===== config.mk =====
export PLATFORM = asap7
export DESIGN_NAME = reg_bank_sequencer
export DESIGN_NICKNAME = d
export VERILOG_FILES = /design/src/rtl/reg_bank_sequencer.sv
export SDC_FILE = /design/constraint.sdc
export NUM_CORES = 1
export LEC_CHECK = 0
export ABC_AREA = 1
export BUFFER_PORTS_ARGS = -buffer_cell BUFx2_ASAP7_75t_R
export CAP_MARGIN = 20
export CORE_AREA = 1 1 12.9 13.1
export CORNER = TC
export DETAILED_ROUTE_END_ITERATION = 8
export DIE_AREA = 0 0 13.9 14.1
export SLEW_MARGIN = 20
export SYNTH_ARGS = -nofsm -noshare
export SYNTH_HDL_FRONTEND = slang
export SYNTH_SLANG_ARGS = --single-unit

===== constraint.sdc =====
# times in ps, capacitances in fF
create_clock -name clock -period 390 [get_ports clock]
set_input_delay 78 -clock clock [delete_from_list [all_inputs] [get_ports clock]]
set_output_delay 78 -clock clock [all_outputs]
set_load 0.5 [all_outputs]

===== src/rtl/reg_bank_sequencer.sv =====
// Sequences one register micro-op (read, write or read-modify-write) against the R0-R7 bank.
// Latency: accept to rsp_valid is 2 edges (read-only/write-only) or 3 edges (RMW); one command in flight.
// Backpressure: cmd_ready only in IDLE; DONE holds the response indefinitely until rsp_ready.
module reg_bank_sequencer #(
    parameter int DATA_WIDTH     = 8,
    parameter int REG_ADDR_WIDTH = 3
) (
    input  logic                      clock,
    input  logic                      reset,
    input  logic                      cmd_valid,
    output logic                      cmd_ready,
    input  logic [2:0]                cmd_op,
    input  logic [REG_ADDR_WIDTH-1:0] cmd_reg,
    input  logic [DATA_WIDTH-1:0]     cmd_acc,
    input  logic [DATA_WIDTH-1:0]     cmd_imm,
    output logic                      rsp_valid,
    input  logic                      rsp_ready,
    output logic [DATA_WIDTH-1:0]     rsp_result,
    output logic                      rsp_carry,
    output logic                      rsp_jump,
    output logic                      bank_write,
    output logic                      bank_read,
    output logic [REG_ADDR_WIDTH-1:0] bank_in_select,
    output logic [REG_ADDR_WIDTH-1:0] bank_out_select,
    output logic [DATA_WIDTH-1:0]     bank_in_data,
    input  logic [DATA_WIDTH-1:0]     bank_out_data
);

    typedef enum logic [1:0] {IDLE, READ, WRITE, DONE} state_t;

    localparam logic [2:0] OP_MOV_RA = 3'd0;
    localparam logic [2:0] OP_MOV_AR = 3'd1;
    localparam logic [2:0] OP_MOV_RI = 3'd2;
    localparam logic [2:0] OP_INC    = 3'd3;
    localparam logic [2:0] OP_DEC    = 3'd4;
    localparam logic [2:0] OP_XCH    = 3'd5;
    localparam logic [2:0] OP_DJNZ   = 3'd6;
    localparam logic [2:0] OP_ADD    = 3'd7;

    state_t                    state_q, state_d;
    logic [2:0]                op_q;
    logic [REG_ADDR_WIDTH-1:0] reg_q;
    logic [DATA_WIDTH-1:0]     acc_q, imm_q, r_q;
    logic [DATA_WIDTH-1:0]     wdata, result, r_inc, r_dec;
    logic [DATA_WIDTH:0]       sum;
    logic                      in_done;

    always_ff @(posedge clock) begin
        if (reset) begin
            state_q <= IDLE;
            op_q    <= '0;
            reg_q   <= '0;
            acc_q   <= '0;
            imm_q   <= '0;
            r_q     <= '0;
        end else begin
            state_q <= state_d;
            if (state_q == IDLE && cmd_valid) begin
                op_q  <= cmd_op;
                reg_q <= cmd_reg;
                acc_q <= cmd_acc;
                imm_q <= cmd_imm;
            end
            if (state_q == READ) begin
                r_q <= bank_out_data;
            end
        end
    end

    always_comb begin
        state_d = state_q;
        case (state_q)
            IDLE: begin
                if (cmd_valid) begin
                    state_d = (cmd_op == OP_MOV_AR || cmd_op == OP_MOV_RI) ? WRITE : READ;
                end
            end
            READ:    state_d = (op_q == OP_MOV_RA || op_q == OP_ADD) ? DONE : WRITE;
            WRITE:   state_d = DONE;
            DONE:    if (rsp_ready) state_d = IDLE;
            default: state_d = IDLE;
        endcase
    end

    assign r_inc = r_q + DATA_WIDTH'(1);
    assign r_dec = r_q - DATA_WIDTH'(1);
    assign sum   = {1'b0, acc_q} + {1'b0, r_q};

    always_comb begin
        wdata = '0;
        case (op_q)
            OP_MOV_AR, OP_XCH: wdata = acc_q;
            OP_MOV_RI:         wdata = imm_q;
            OP_INC:            wdata = r_inc;
            OP_DEC, OP_DJNZ:   wdata = r_dec;
            default:           wdata = '0;
        endcase
    end

    // MOV_RA and XCH both hand back the pre-op register value.
    always_comb begin
        result = wdata;
        case (op_q)
            OP_MOV_RA, OP_XCH: result = r_q;
            OP_ADD:            result = sum[DATA_WIDTH-1:0];
            default:           result = wdata;
        endcase
    end

    assign in_done         = (state_q == DONE);
    assign cmd_ready       = (state_q == IDLE);
    assign bank_read       = (state_q == READ);
    assign bank_write      = (state_q == WRITE);
    assign bank_in_select  = (state_q != IDLE) ? reg_q : '0;
    assign bank_out_select = (state_q != IDLE) ? reg_q : '0;
    assign bank_in_data    = bank_write ? wdata : '0;
    assign rsp_valid       = in_done;
    assign rsp_result      = in_done ? result : '0;
    assign rsp_carry       = in_done && (op_q == OP_ADD) && sum[DATA_WIDTH];
    assign rsp_jump        = in_done && (op_q == OP_DJNZ) && (r_dec != '0);

endmodule


# After elaboration in Yosys (flattened, before gate mapping)
# Cells that the tools add are included.
[word_totals] regBits=32 latch_bits=0 ram_bits=0 romBits=0 input_bits=34 out_inout_bits=28 wordCells=48 mem_count=0
[classes] n_addsub=3 n_mul=0 div_mod_pow=0 magnitude_cmp=0 n_eq_ne=14 n_shift=0 mux=10 bitwise_logic=0 n_reduce_logical=15
[op_table] cell="case mux 8 bit (4 select lines)" n=1
[op_table] cell="two-way mux 8 bit" n=2
[op_table] cell="case mux 8 bit (2 select lines)" n=1
[op_table] cell="== test 3 bit, second input constant" n=4
[op_table] cell="adder 8 x 8 -> 9 bit" n=1
[op_table] cell="== test 3 x 2 -> 1 bit, second input constant" n=3
[op_table] cell="adder 8 x 1 -> 8 bit, second input constant" n=1
[op_table] cell="case mux 2 bit (4 select lines)" n=1
[op_table] cell="nonzero test 8 bit" n=1
[op_table] cell="subtractor 8 x 1 -> 8 bit, second input constant" n=1
[op_table] cell="== test 3 x 1 -> 1 bit, second input constant" n=2
[op_table] cell="two-way mux 2 bit" n=3
[op_table] cell="OR reduction 2 bit" n=3
[op_table] cell="logical AND 1 bit" n=5
[op_table] cell="== test 2 bit, second input constant" n=2
[op_table] cell="inequality test 2 bit, second input constant" n=2
[op_table] cell="zero test 3 bit" n=1
[op_table] cell="two-way mux 3 bit" n=1
[op_table] cell="== test 2 x 1 -> 1 bit, second input constant" n=1
[op_table] cell="zero test 2 bit" n=1
[op_table] cell="logical OR 1 bit" n=2
[op_table] cell="AND reduction 2 bit" n=1
[op_table] cell="nonzero test 2 bit" n=1
[op_table] cell="two-way mux 1 bit" n=1

# Longest topological paths before layout
# Gate-level depths: netlist of the first run.
[logic_depth] word_depth=5 ltp_mapped=9 ltp_nobuf=8

# Worst setup path after synthesis of the first run
# Ideal clock, no wire load.
[synth_timing] path_kind="register to output" startpoint="register r_q[1]" endpoint="output rsp_carry" arrival_ps=233.8 required_time_ps=312.0 path_slack_ps=78.2 stages_incl_launch_ff=9 path_buffers=1 cell_sequence="DFFHQNx1 -> BUFx3 -> INVx1 -> FAx1 -> INVx1 -> NAND3x2 -> NAND2x1 -> AO21x1 -> AND3x2"
[synth_via] elab_chain_cells=2
[synth_rtl] element="start, declared" line_no="43" rtl="logic [DATA_WIDTH-1:0] acc_q, imm_q, r_q;"
[synth_rtl] element="start signal, assigned" line_no="65" rtl="r_q <= bank_out_data;"
[synth_rtl] element="adder 8 x 8 -> 9 bit" line_no="87" rtl="assign sum = {1'b0, acc_q} + {1'b0, r_q};"
[synth_rtl] element="logical AND 1 bit" line_no="119" rtl="assign rsp_carry = in_done && (op_q == OP_ADD) && sum[DATA_WIDTH];"
[synth_rtl] element="end, declared" line_no="19" rtl="output logic rsp_carry,"
# No other way between the ends.

# Final worst setup path of the first run
[layout_timing] startpoint="register r_q[3]" endpoint="output rsp_carry"
# The elaborated chain is that of the path after synthesis.

==> reports/metrics.cfg, run 1 <==
[die]
initial_utilization=0.293
chipWidth_um=13.9
die_y_um=14.1
top_level_ports=62
die-area_um2=196
rows=44
core_area_um2=140

[timing]
fin_skew_ps=4.03
tightest_slew_ps=186
slew_viol_final=0
layout_min_cycle_time_ps=388
finalSetupTns_ps=0
timing.fmax_mhz=2580
finalHoldViolCount=0
slew_headroom=0.417
finalWorstSetupSlack_ps=1.76
period_share=0.995
rsz0062_at_grt=yes
setup_viol=0

[final_layout]
diodes=0
fillers=707
final_cell_mix=BUFx2 (58), INVx1 (42), BUFx3 (32)
layout.cells.most_common=BUFx2
fin_cells=520
multi_input_area_um2=27.5
area_growth_pct=23.6
layout.nets=466
drive_gt1_frac=0.491
regArea_um2=9.43

[run_status]
status=complete, no violations

[route]
drt_iter0_drc=99
via_per_inst=6.63
totalWireLength_um=1040
wire_per_inst_um=2.01
wl_m4_um=113
m3WireLength_um=493
vias=3448
final_antenna_net_count=0
drc=0
first_pass_iters=3
wl_m2_um=403

[worst_setup_path]
reg2reg_to=reg_q[2]$_SDFFE_PP0P_
cpPeakStageDelay_ps=83
cp-end-kind=output port
cpMaxStageDelayCell=DFFHQNx2
cp_cell_sequence=BUFx6f -> NAND2x1 -> AO21x1 -> AOI21x1 -> NAND2x1 -> AO21x1 -> AND3x2 -> BUFx2
worstReg2RegStart=state_q[0]$_SDFFE_PP0P_
criticalPathCategory=register to output port
path_max_fanout=5
worstPathArrival_ps=310
rr_worst_depth=4
rrSetupSlack_ps=121
start_kind=register
cp.required_ps=312

[synth]
ys_seq_area_frac=0.227
synthCells=354
ys_ff_latch=32
ys.warnings.count=1
synth.net_count=389
synth_area_um2=41.1
ys_types=35
syn_area_per_cell_um2=0.116

[flow_run]
maxCapViolCount=0

[clock_tree]
cts-root-buf=BUFx4
htree_levels=2
ctsHoldBuffers=0
clock_latency_ps=56
clockBufferDepth=2
cts_made_buffers=5
clk_pin_slew_ps=23
clock_sinks=32
cts_tree=built

[global_routing]
use_m4=0.0210
grt.total_usage=0.0657
gr-usage-m3=0.126
grt_pass1_wl_um=1620
m2_usage=0.154
grt_busiest_layer=M2
grt_overflow=0
grt_pass1_vias=3124
grt_max_degree=31

[place]
dp_cells=483
dp_hpwl_um=821
place.gp.congestion=0.581
io_buffers=61
pre_cts_ws_ps=42.5

[hold_path]
hold_end=state_q[0]$_SDFFE_PP0P_
holdCritPathClass=input pin to register
holdPathStages=2
hp-start=reset

[pwr]
power.leakage_uw=0.0482
p_per_area_nw_per_um2=9890
ir_drop_mv=1.89
finalPower_uw=503

[sequential cells by signal (all words and copies together) (netlist names)]
| signal | count |
|---|---|
| acc_q | 8 |
| imm_q | 8 |
| r_q | 8 |
| op_q | 3 |
| reg_q | 3 |
| state_q | 2 |
[cells in the mapped netlist (all sizes together)]
master  count  area, um2
NAND3       4      0.773
AND2       12       1.05
OAI21      19       2.22
OAI22       1      0.146
OA211      19       2.22
AO22        3      0.394
INV        51       2.33
XOR2        5      0.816
OA21       30       3.06
AND3       11      0.991
NAND2      18       1.75
FA          1      0.204
AOI21      24       2.80
XNOR2       8       1.36
AOI22       9       1.31
DFFHQN     32       9.33
OR5         1      0.117
BUF        27       2.48
AO21       16       1.40
OR4        19       1.94
AO32        1      0.117
OR3         2      0.175
NOR2       39       3.94
AND4        2      0.204
[cells by family (layout without fill, tap and decap cells)]
kind of cell,after synthesis,count (layout),synth area share
compound gates,122,122,0.332
simple gates,108,108,0.266
buf+inv,78,156,0.117
flops,32,32,0.227
xor+xnor,13,13,0.0528
fa+ha+maj,1,1,0.00496
[where the power goes]
part	internal, uW	leakage (uW)	switching, uW
clock network	37.4	0.00105	36.4
registers	126	0.00758	21.4
logic	129	0.0396	153
total	292	0.0482	210
[metrics by stage]
step            util  cell area [um2]  hold slack [ps]
3_5_place_dp   0.329             46.3             75.6
5_1_grt        0.362             50.8             30.8
3_3_place_gp   0.329             46.3             75.3
4_1_cts        0.349             49.1             31.6
6_report       0.362             50.8             32.2
2_1_floorplan      -             41.1             72.7
[how the worst max path moves through the flow]
stage                             start       endpoint  slack [ps]  cells after the start
global placement    r_q[2]$_SDFFE_PP0P_  rsp_result[6]          46                      8
detailed placement  r_q[2]$_SDFFE_PP0P_  rsp_result[6]          43                      8
floorplan           r_q[1]$_SDFFE_PP0P_      rsp_carry          78                      8
CTS                 r_q[4]$_SDFFE_PP0P_  rsp_result[6]       0.006                      8
finish              r_q[3]$_SDFFE_PP0P_      rsp_carry           2                      8
global route        r_q[3]$_SDFFE_PP0P_      rsp_carry         -10                      8
[metal layers]
metal,share of wire,up-vias
M1,-,1343
M2,0.39,1857
M3,0.47,208
M4,0.11,40
M5,0.032,0
M6,0,0
M7,0,-
[final cells by class]
class	instances	area share
clock inverter	1	0.00143
timing repair buffer	97	0.160
inverter	51	0.0468
multi-input combinational	244	0.540
sequential	32	0.186
clock buffer	7	0.0155
tap	88	0.0505
[critical path: cells and delay by family (launching register included)]
family	cells	cell delay, ps
buf+inv	2	48
compound gates	3	64
flops	1	83
simple gates	3	57
[timing repair]
action | CTS | global route
gates cloned | 0 | 0
pin swaps | 6 | 10
gates resized for setup | 13 | 11
endpoints found under the setup margin | 13 | 10
hold endpoints to repair | 0 | 0
setup buffers | 14 | 15
Power figures use the tool's default switching activity.
==> run 2: changes to the inputs <==
--- a/config.mk
+++ b/config.mk
@@ -8,10 +8,11 @@
 export ABC_AREA = 1
 export BUFFER_PORTS_ARGS = -buffer_cell BUFx2_ASAP7_75t_R
 export CAP_MARGIN = 20
-export CORE_AREA = 1 1 12.9 13.1
+export CORE_AREA = 1.2 1.2 13.1 13.3
 export CORNER = TC
 export DETAILED_ROUTE_END_ITERATION = 8
-export DIE_AREA = 0 0 13.9 14.1
+export DIE_AREA = 0 0 14.3 14.5
+export GPL_TIMING_DRIVEN = 0
 export SLEW_MARGIN = 20
 export SYNTH_ARGS = -nofsm -noshare
 export SYNTH_HDL_FRONTEND = slang
==> run 2 against run 1 <==
First-iteration DRC count shrank 22%. Critical path depth grew 2. Clock-buffer cell count is the same. Setup slack gained 0.089 ps. Clock power grew 15%. Fmax is essentially flat. Largest power group unchanged.
==> reports/metrics.cfg, run 2 (synthesis results as in run 1) <==
[final_layout]
drive_gt1_frac=0.473
layout.nets=474
area_growth_pct=25.3
final_cell_mix=BUFx2 (72), INVx1 (42), DFFHQNx1 (32)
fillers=734
final_area_um2=51.5
largestRegisters=acc_q: 8 flops, imm_q: 8 flops, r_q: 8 flops
layout.cells.most_common=BUFx2
diodes=0

[global_routing]
grt_pass1_vias=3122
grt_max_degree=12
grt_overflow=0
gr-usage-m3=0.120
grt_busiest_layer=M2
grt_pass1_wl_um=1640
m2_usage=0.146
use_m4=0.0207
grt.total_usage=0.0618

[place]
place.gp.congestion=0.597
place_area_um2=48.1
pre_cts_ws_ps=34.6
dp_hpwl_um=838
io_buffers=61

[worst_setup_path]
cp_cell_sequence=BUFx6f -> BUFx12f -> NOR2x2 -> NAND3x1 -> NOR2x1 -> NAND3x1 -> AOI21x1 -> OAI21x1 -> AOI21x1 -> BUFx3
start_kind=register
cpPeakStageDelay_ps=56
cpMaxStageDelayCell=DFFHQNx1
criticalPathCategory=register to output port
path_max_fanout=4
rrSetupSlack_ps=157
crit_buf_inv=3
cp-end-kind=output port
critPathLaunch=r_q[0]$_SDFFE_PP0P_
worstPathArrival_ps=310
path_delay_family=simple AND/OR/NAND/NOR gates
cp.required_ps=312
worstReg2RegStart=state_q[1]$_SDFFE_PP0P_

[clock_tree]
clk_pin_slew_ps=24
htree_levels=2
cts_made_buffers=5
clockBufferDepth=2
cts_tree=built
ctsHoldBuffers=0
clock_latency_ps=57
clock_sinks=32
cts-root-buf=BUFx4

[die]
die_y_um=14.5
rows=44
die-area_um2=207
top_level_ports=62
initial_utilization=0.293
core_area_um2=140
chipWidth_um=14.3

[timing]
slew_viol_final=0
rsz0062_at_grt=yes
layout_min_cycle_time_ps=388
hold_slack_ps=30.9
finalWorstSetupSlack_ps=1.85
period_share=0.995
setup_viol=0
slew_headroom=0.699
finalHoldViolCount=0
timing.fmax_mhz=2580
fin_skew_ps=4.09
tightest_slew_ps=96.3

[route]
drt_iter0_drc=77
via_per_inst=6.46
vias=3410
totalWireLength_um=1040
first_pass_iters=4
wire_per_inst_um=1.97
drc=0
final_antenna_net_count=0

[flow_run]
maxCapViolCount=0

[hold_path]
hp-start=reset
holdCritPathClass=input pin to register

[pwr]
ir_drop_mv=1.79
finalPower_uw=509
p_per_area_nw_per_um2=9870
power.leakage_uw=0.0495

[run_status]
status=complete, no violations

## run 2: changes by cell type in the layout (fill, tap and decap cells not counted), moves of 4 or more
cell | before | now
DFFHQNx2 | 7 | 0
NOR2x1 | 25 | 29
BUFx3 | 32 | 23
NOR2x2 | 14 | 10
DFFHQNx1 | 25 | 32
BUFx2 | 58 | 72
## run 2: path summary, 6_finish.rpt
check                            end  cells after the start
min          state_q[1]$_SDFFE_PP0P_                      2
min reg2reg    imm_q[1]$_SDFFE_PP0P_                      2
max                    rsp_result[7]                     10
max reg2reg      r_q[3]$_SDFFE_PP0P_                      6
## run 2: power by group
part           switching (uW)  leakage (uW)  total (uW)  internal (uW)
Sequential               12.7       0.00722         137            124
Clock                    38.9       0.00134        85.1           46.2
Combinational             158        0.0410         286            129
## run 2: per-layer routing
| layer | vias up | wire length [um] |
|---|---|---|
| M7 | - | 0 |
| M1 | 1359 | - |
| M6 | 0 | 0 |
| M3 | 221 | 483 |
| M2 | 1794 | 415 |
| M4 | 36 | 113 |
| M5 | 0 | 28 |
## run 2: layout make-up
cell class / instances / area [um2] / share of cell area
clock buffers: 7 / 0.919 / 0.0178
inverters: 51 / 2.39 / 0.0464
clock inverters: 1 / 0.102 / 0.00198
well taps: 88 / 2.57 / 0.0498
flip-flops and latches: 32 / 9.33 / 0.181
plain buffers: 27 / 2.62 / 0.0509
repair buffers: 78 / 6.42 / 0.125
multi-input cells: 244 / 27.2 / 0.527
## run 2: repair_timing
item	in CTS	in global routing
endpoints found under the setup margin	7	14
endpoints found under the hold margin	0	0
pin swaps	7	18
resized for setup	8	13
setup buffers	8	9
## run 2: per-stage QoR
stage,cells,TNS (ps),util
after floorplan,354,0,-
after global placement,503,0,0.343
after detailed placement,503,0,0.343
after CTS,519,-14.4,0.358
after global routing,528,-55.6,0.367
final,528,0,0.367
==> run 3: changes to the inputs <==
==> constraint.sdc (replaced) <==
# times in ps, capacitances in fF
create_clock -name clock -period 390 [get_ports clock]
set_input_delay 58.5 -clock clock [delete_from_list [all_inputs] [get_ports clock]]
set_output_delay 58.5 -clock clock [all_outputs]
set_load 0.5 [all_outputs]
==> run 3 against run 2 <==
Die area did not move. Total power decreased by 2.3%. Routed wire length decreased by 0.96%. Sequential power about the same. Largest cell class unchanged.
==> reports/metrics.cfg, run 3 (synthesis results as in run 1) <==
[clock_tree]
cts_made_buffers=5
ctsHoldBuffers=0
cts_tree=built
htree_levels=2
clk_pin_slew_ps=23
clock_sinks=32
clockBufferDepth=2
cts-root-buf=BUFx4
clock_latency_ps=57

[global_routing]
grt_pass1_vias=3054
grt_overflow=0
gr-usage-m3=0.117
m2_usage=0.145
grt_max_degree=12
grt.total_usage=0.0611
grt_busiest_layer=M2
use_m4=0.0207
grt_pass1_wl_um=1620

[worst_setup_path]
cp.required_ps=332
endpoint=rsp_result[6]
cp-end-kind=output port
critPathLaunch=acc_q[0]$_SDFFE_PP0P_
worstReg2RegStart=state_q[1]$_SDFFE_PP0P_
rr_worst_depth=6
reg2reg_to=r_q[0]$_SDFFE_PP0P_
rrSetupSlack_ps=158
path_max_fanout=4
worstPathArrival_ps=319
criticalPathCategory=register to output port
start_kind=register

[route]
drc=0
drt_iter0_drc=82
wire_per_inst_um=1.98
via_per_inst=6.52
totalWireLength_um=1030
first_pass_iters=4
vias=3388
final_antenna_net_count=0

[timing]
slew_viol_final=0
fin_skew_ps=3.88
period_share=0.967
tightest_slew_ps=96.5
slew_headroom=0.698
finalSetupTns_ps=0
timing.fmax_mhz=2650
setup_viol=0
finalHoldViolCount=0
finalWorstSetupSlack_ps=12.9
layout_min_cycle_time_ps=377

[final_layout]
final_area_um2=50.2
diodes=0
fin_cells=520
drive_gt1_frac=0.454
final_cell_mix=BUFx2 (77), INVx1 (43), DFFHQNx1 (32)
area_growth_pct=22.0
layout.nets=466
fillers=728
layout.cells.most_common=BUFx2
largestRegisters=acc_q: 8 flops, imm_q: 8 flops, r_q: 8 flops

[die]
chipWidth_um=14.3
rows=44
die_y_um=14.5
top_level_ports=62
die-area_um2=207
initial_utilization=0.293
core_area_um2=140

[flow_run]
maxCapViolCount=0

[place]
place.gp.congestion=0.597
dp_cells=503
dp_hpwl_um=838
io_buffers=61
place_area_um2=48.1
pre_cts_ws_ps=54.1

[hold_path]
holdCritPathClass=input pin to register

[pwr]
power.leakage_uw=0.0465
ir_drop_mv=1.78
p_per_area_nw_per_um2=9900

[run_status]
status=complete, no violations

run 3: changes by cell type in the layout (fill, tap and decap cells not counted), sizes merged:
cell,change
BUF,-8
run 3: worst min path at each step:
stage                      from                       to  slack [ps]  depth (start not counted)
after floorplan           reset  state_q[0]$_SDFFE_PP0P_          53                          1
after global placement    reset  state_q[0]$_SDFFE_PP0P_          75                          2
after detailed placement  reset  state_q[0]$_SDFFE_PP0P_          75                          2
after CTS                 reset  state_q[1]$_SDFFE_PP0P_          12                          2
after global routing      reset  state_q[0]$_SDFFE_PP0P_          11                          2
final                     reset  state_q[1]$_SDFFE_PP0P_          12                          2
run 3: critical path: stages (launching register included):
cell and delay, ps:
DFFHQNx1 73, NOR2x1 22, FAx1 34, INVx1 28, NAND3x2 27, NAND2x1 16
AOI21x1 15, AOI21x1 12, AOI21x1 12, BUFx2 22
run 3: area by class of cell:
cell class	count	area, um2	area share
Inverter	51	2.35	0.0468
Tap cell	88	2.57	0.0512
Clock inverter	1	0.102	0.00203
Multi-Input combinational cell	244	27.0	0.538
Sequential cell	32	9.33	0.186
Buffer	27	2.57	0.0512
Clock buffer	7	0.919	0.0183
Timing Repair Buffer	70	5.35	0.107
run 3: repair_timing:
action,4_1_cts,5_1_grt
pin swaps,3,3
endpoints found under the hold margin,0,0
setup endpoints to repair,3,5
setup buffers,0,9
gates resized for setup,2,1
gates cloned,0,0
run 3: per-layer routing:
layer	vias up	wire (um)
M1	1343	-
M7	-	0
M3	212	471
M2	1793	417
M4	40	112
M6	0	0
M5	0	28
run 3: power breakdown:
group,total [uW],switching [uW],internal [uW]
clock network,85.2,39.1,46.2
logic,274,154,120
registers,138,13.1,124
total,497,206,290
run 3: stage by stage:
| stage | hold slack, ps | power, uW | utilization |
|---|---|---|---|
| 3_5_place_dp | 75.4 | 404 | 0.343 |
| 6_report | 11.5 | 497 | 0.357 |
| 4_1_cts | 11.6 | 486 | 0.350 |
| 3_3_place_gp | 75.0 | 402 | 0.343 |
| 5_1_grt | 10.5 | 515 | 0.357 |
| 2_1_floorplan | 53.2 | 365 | - |
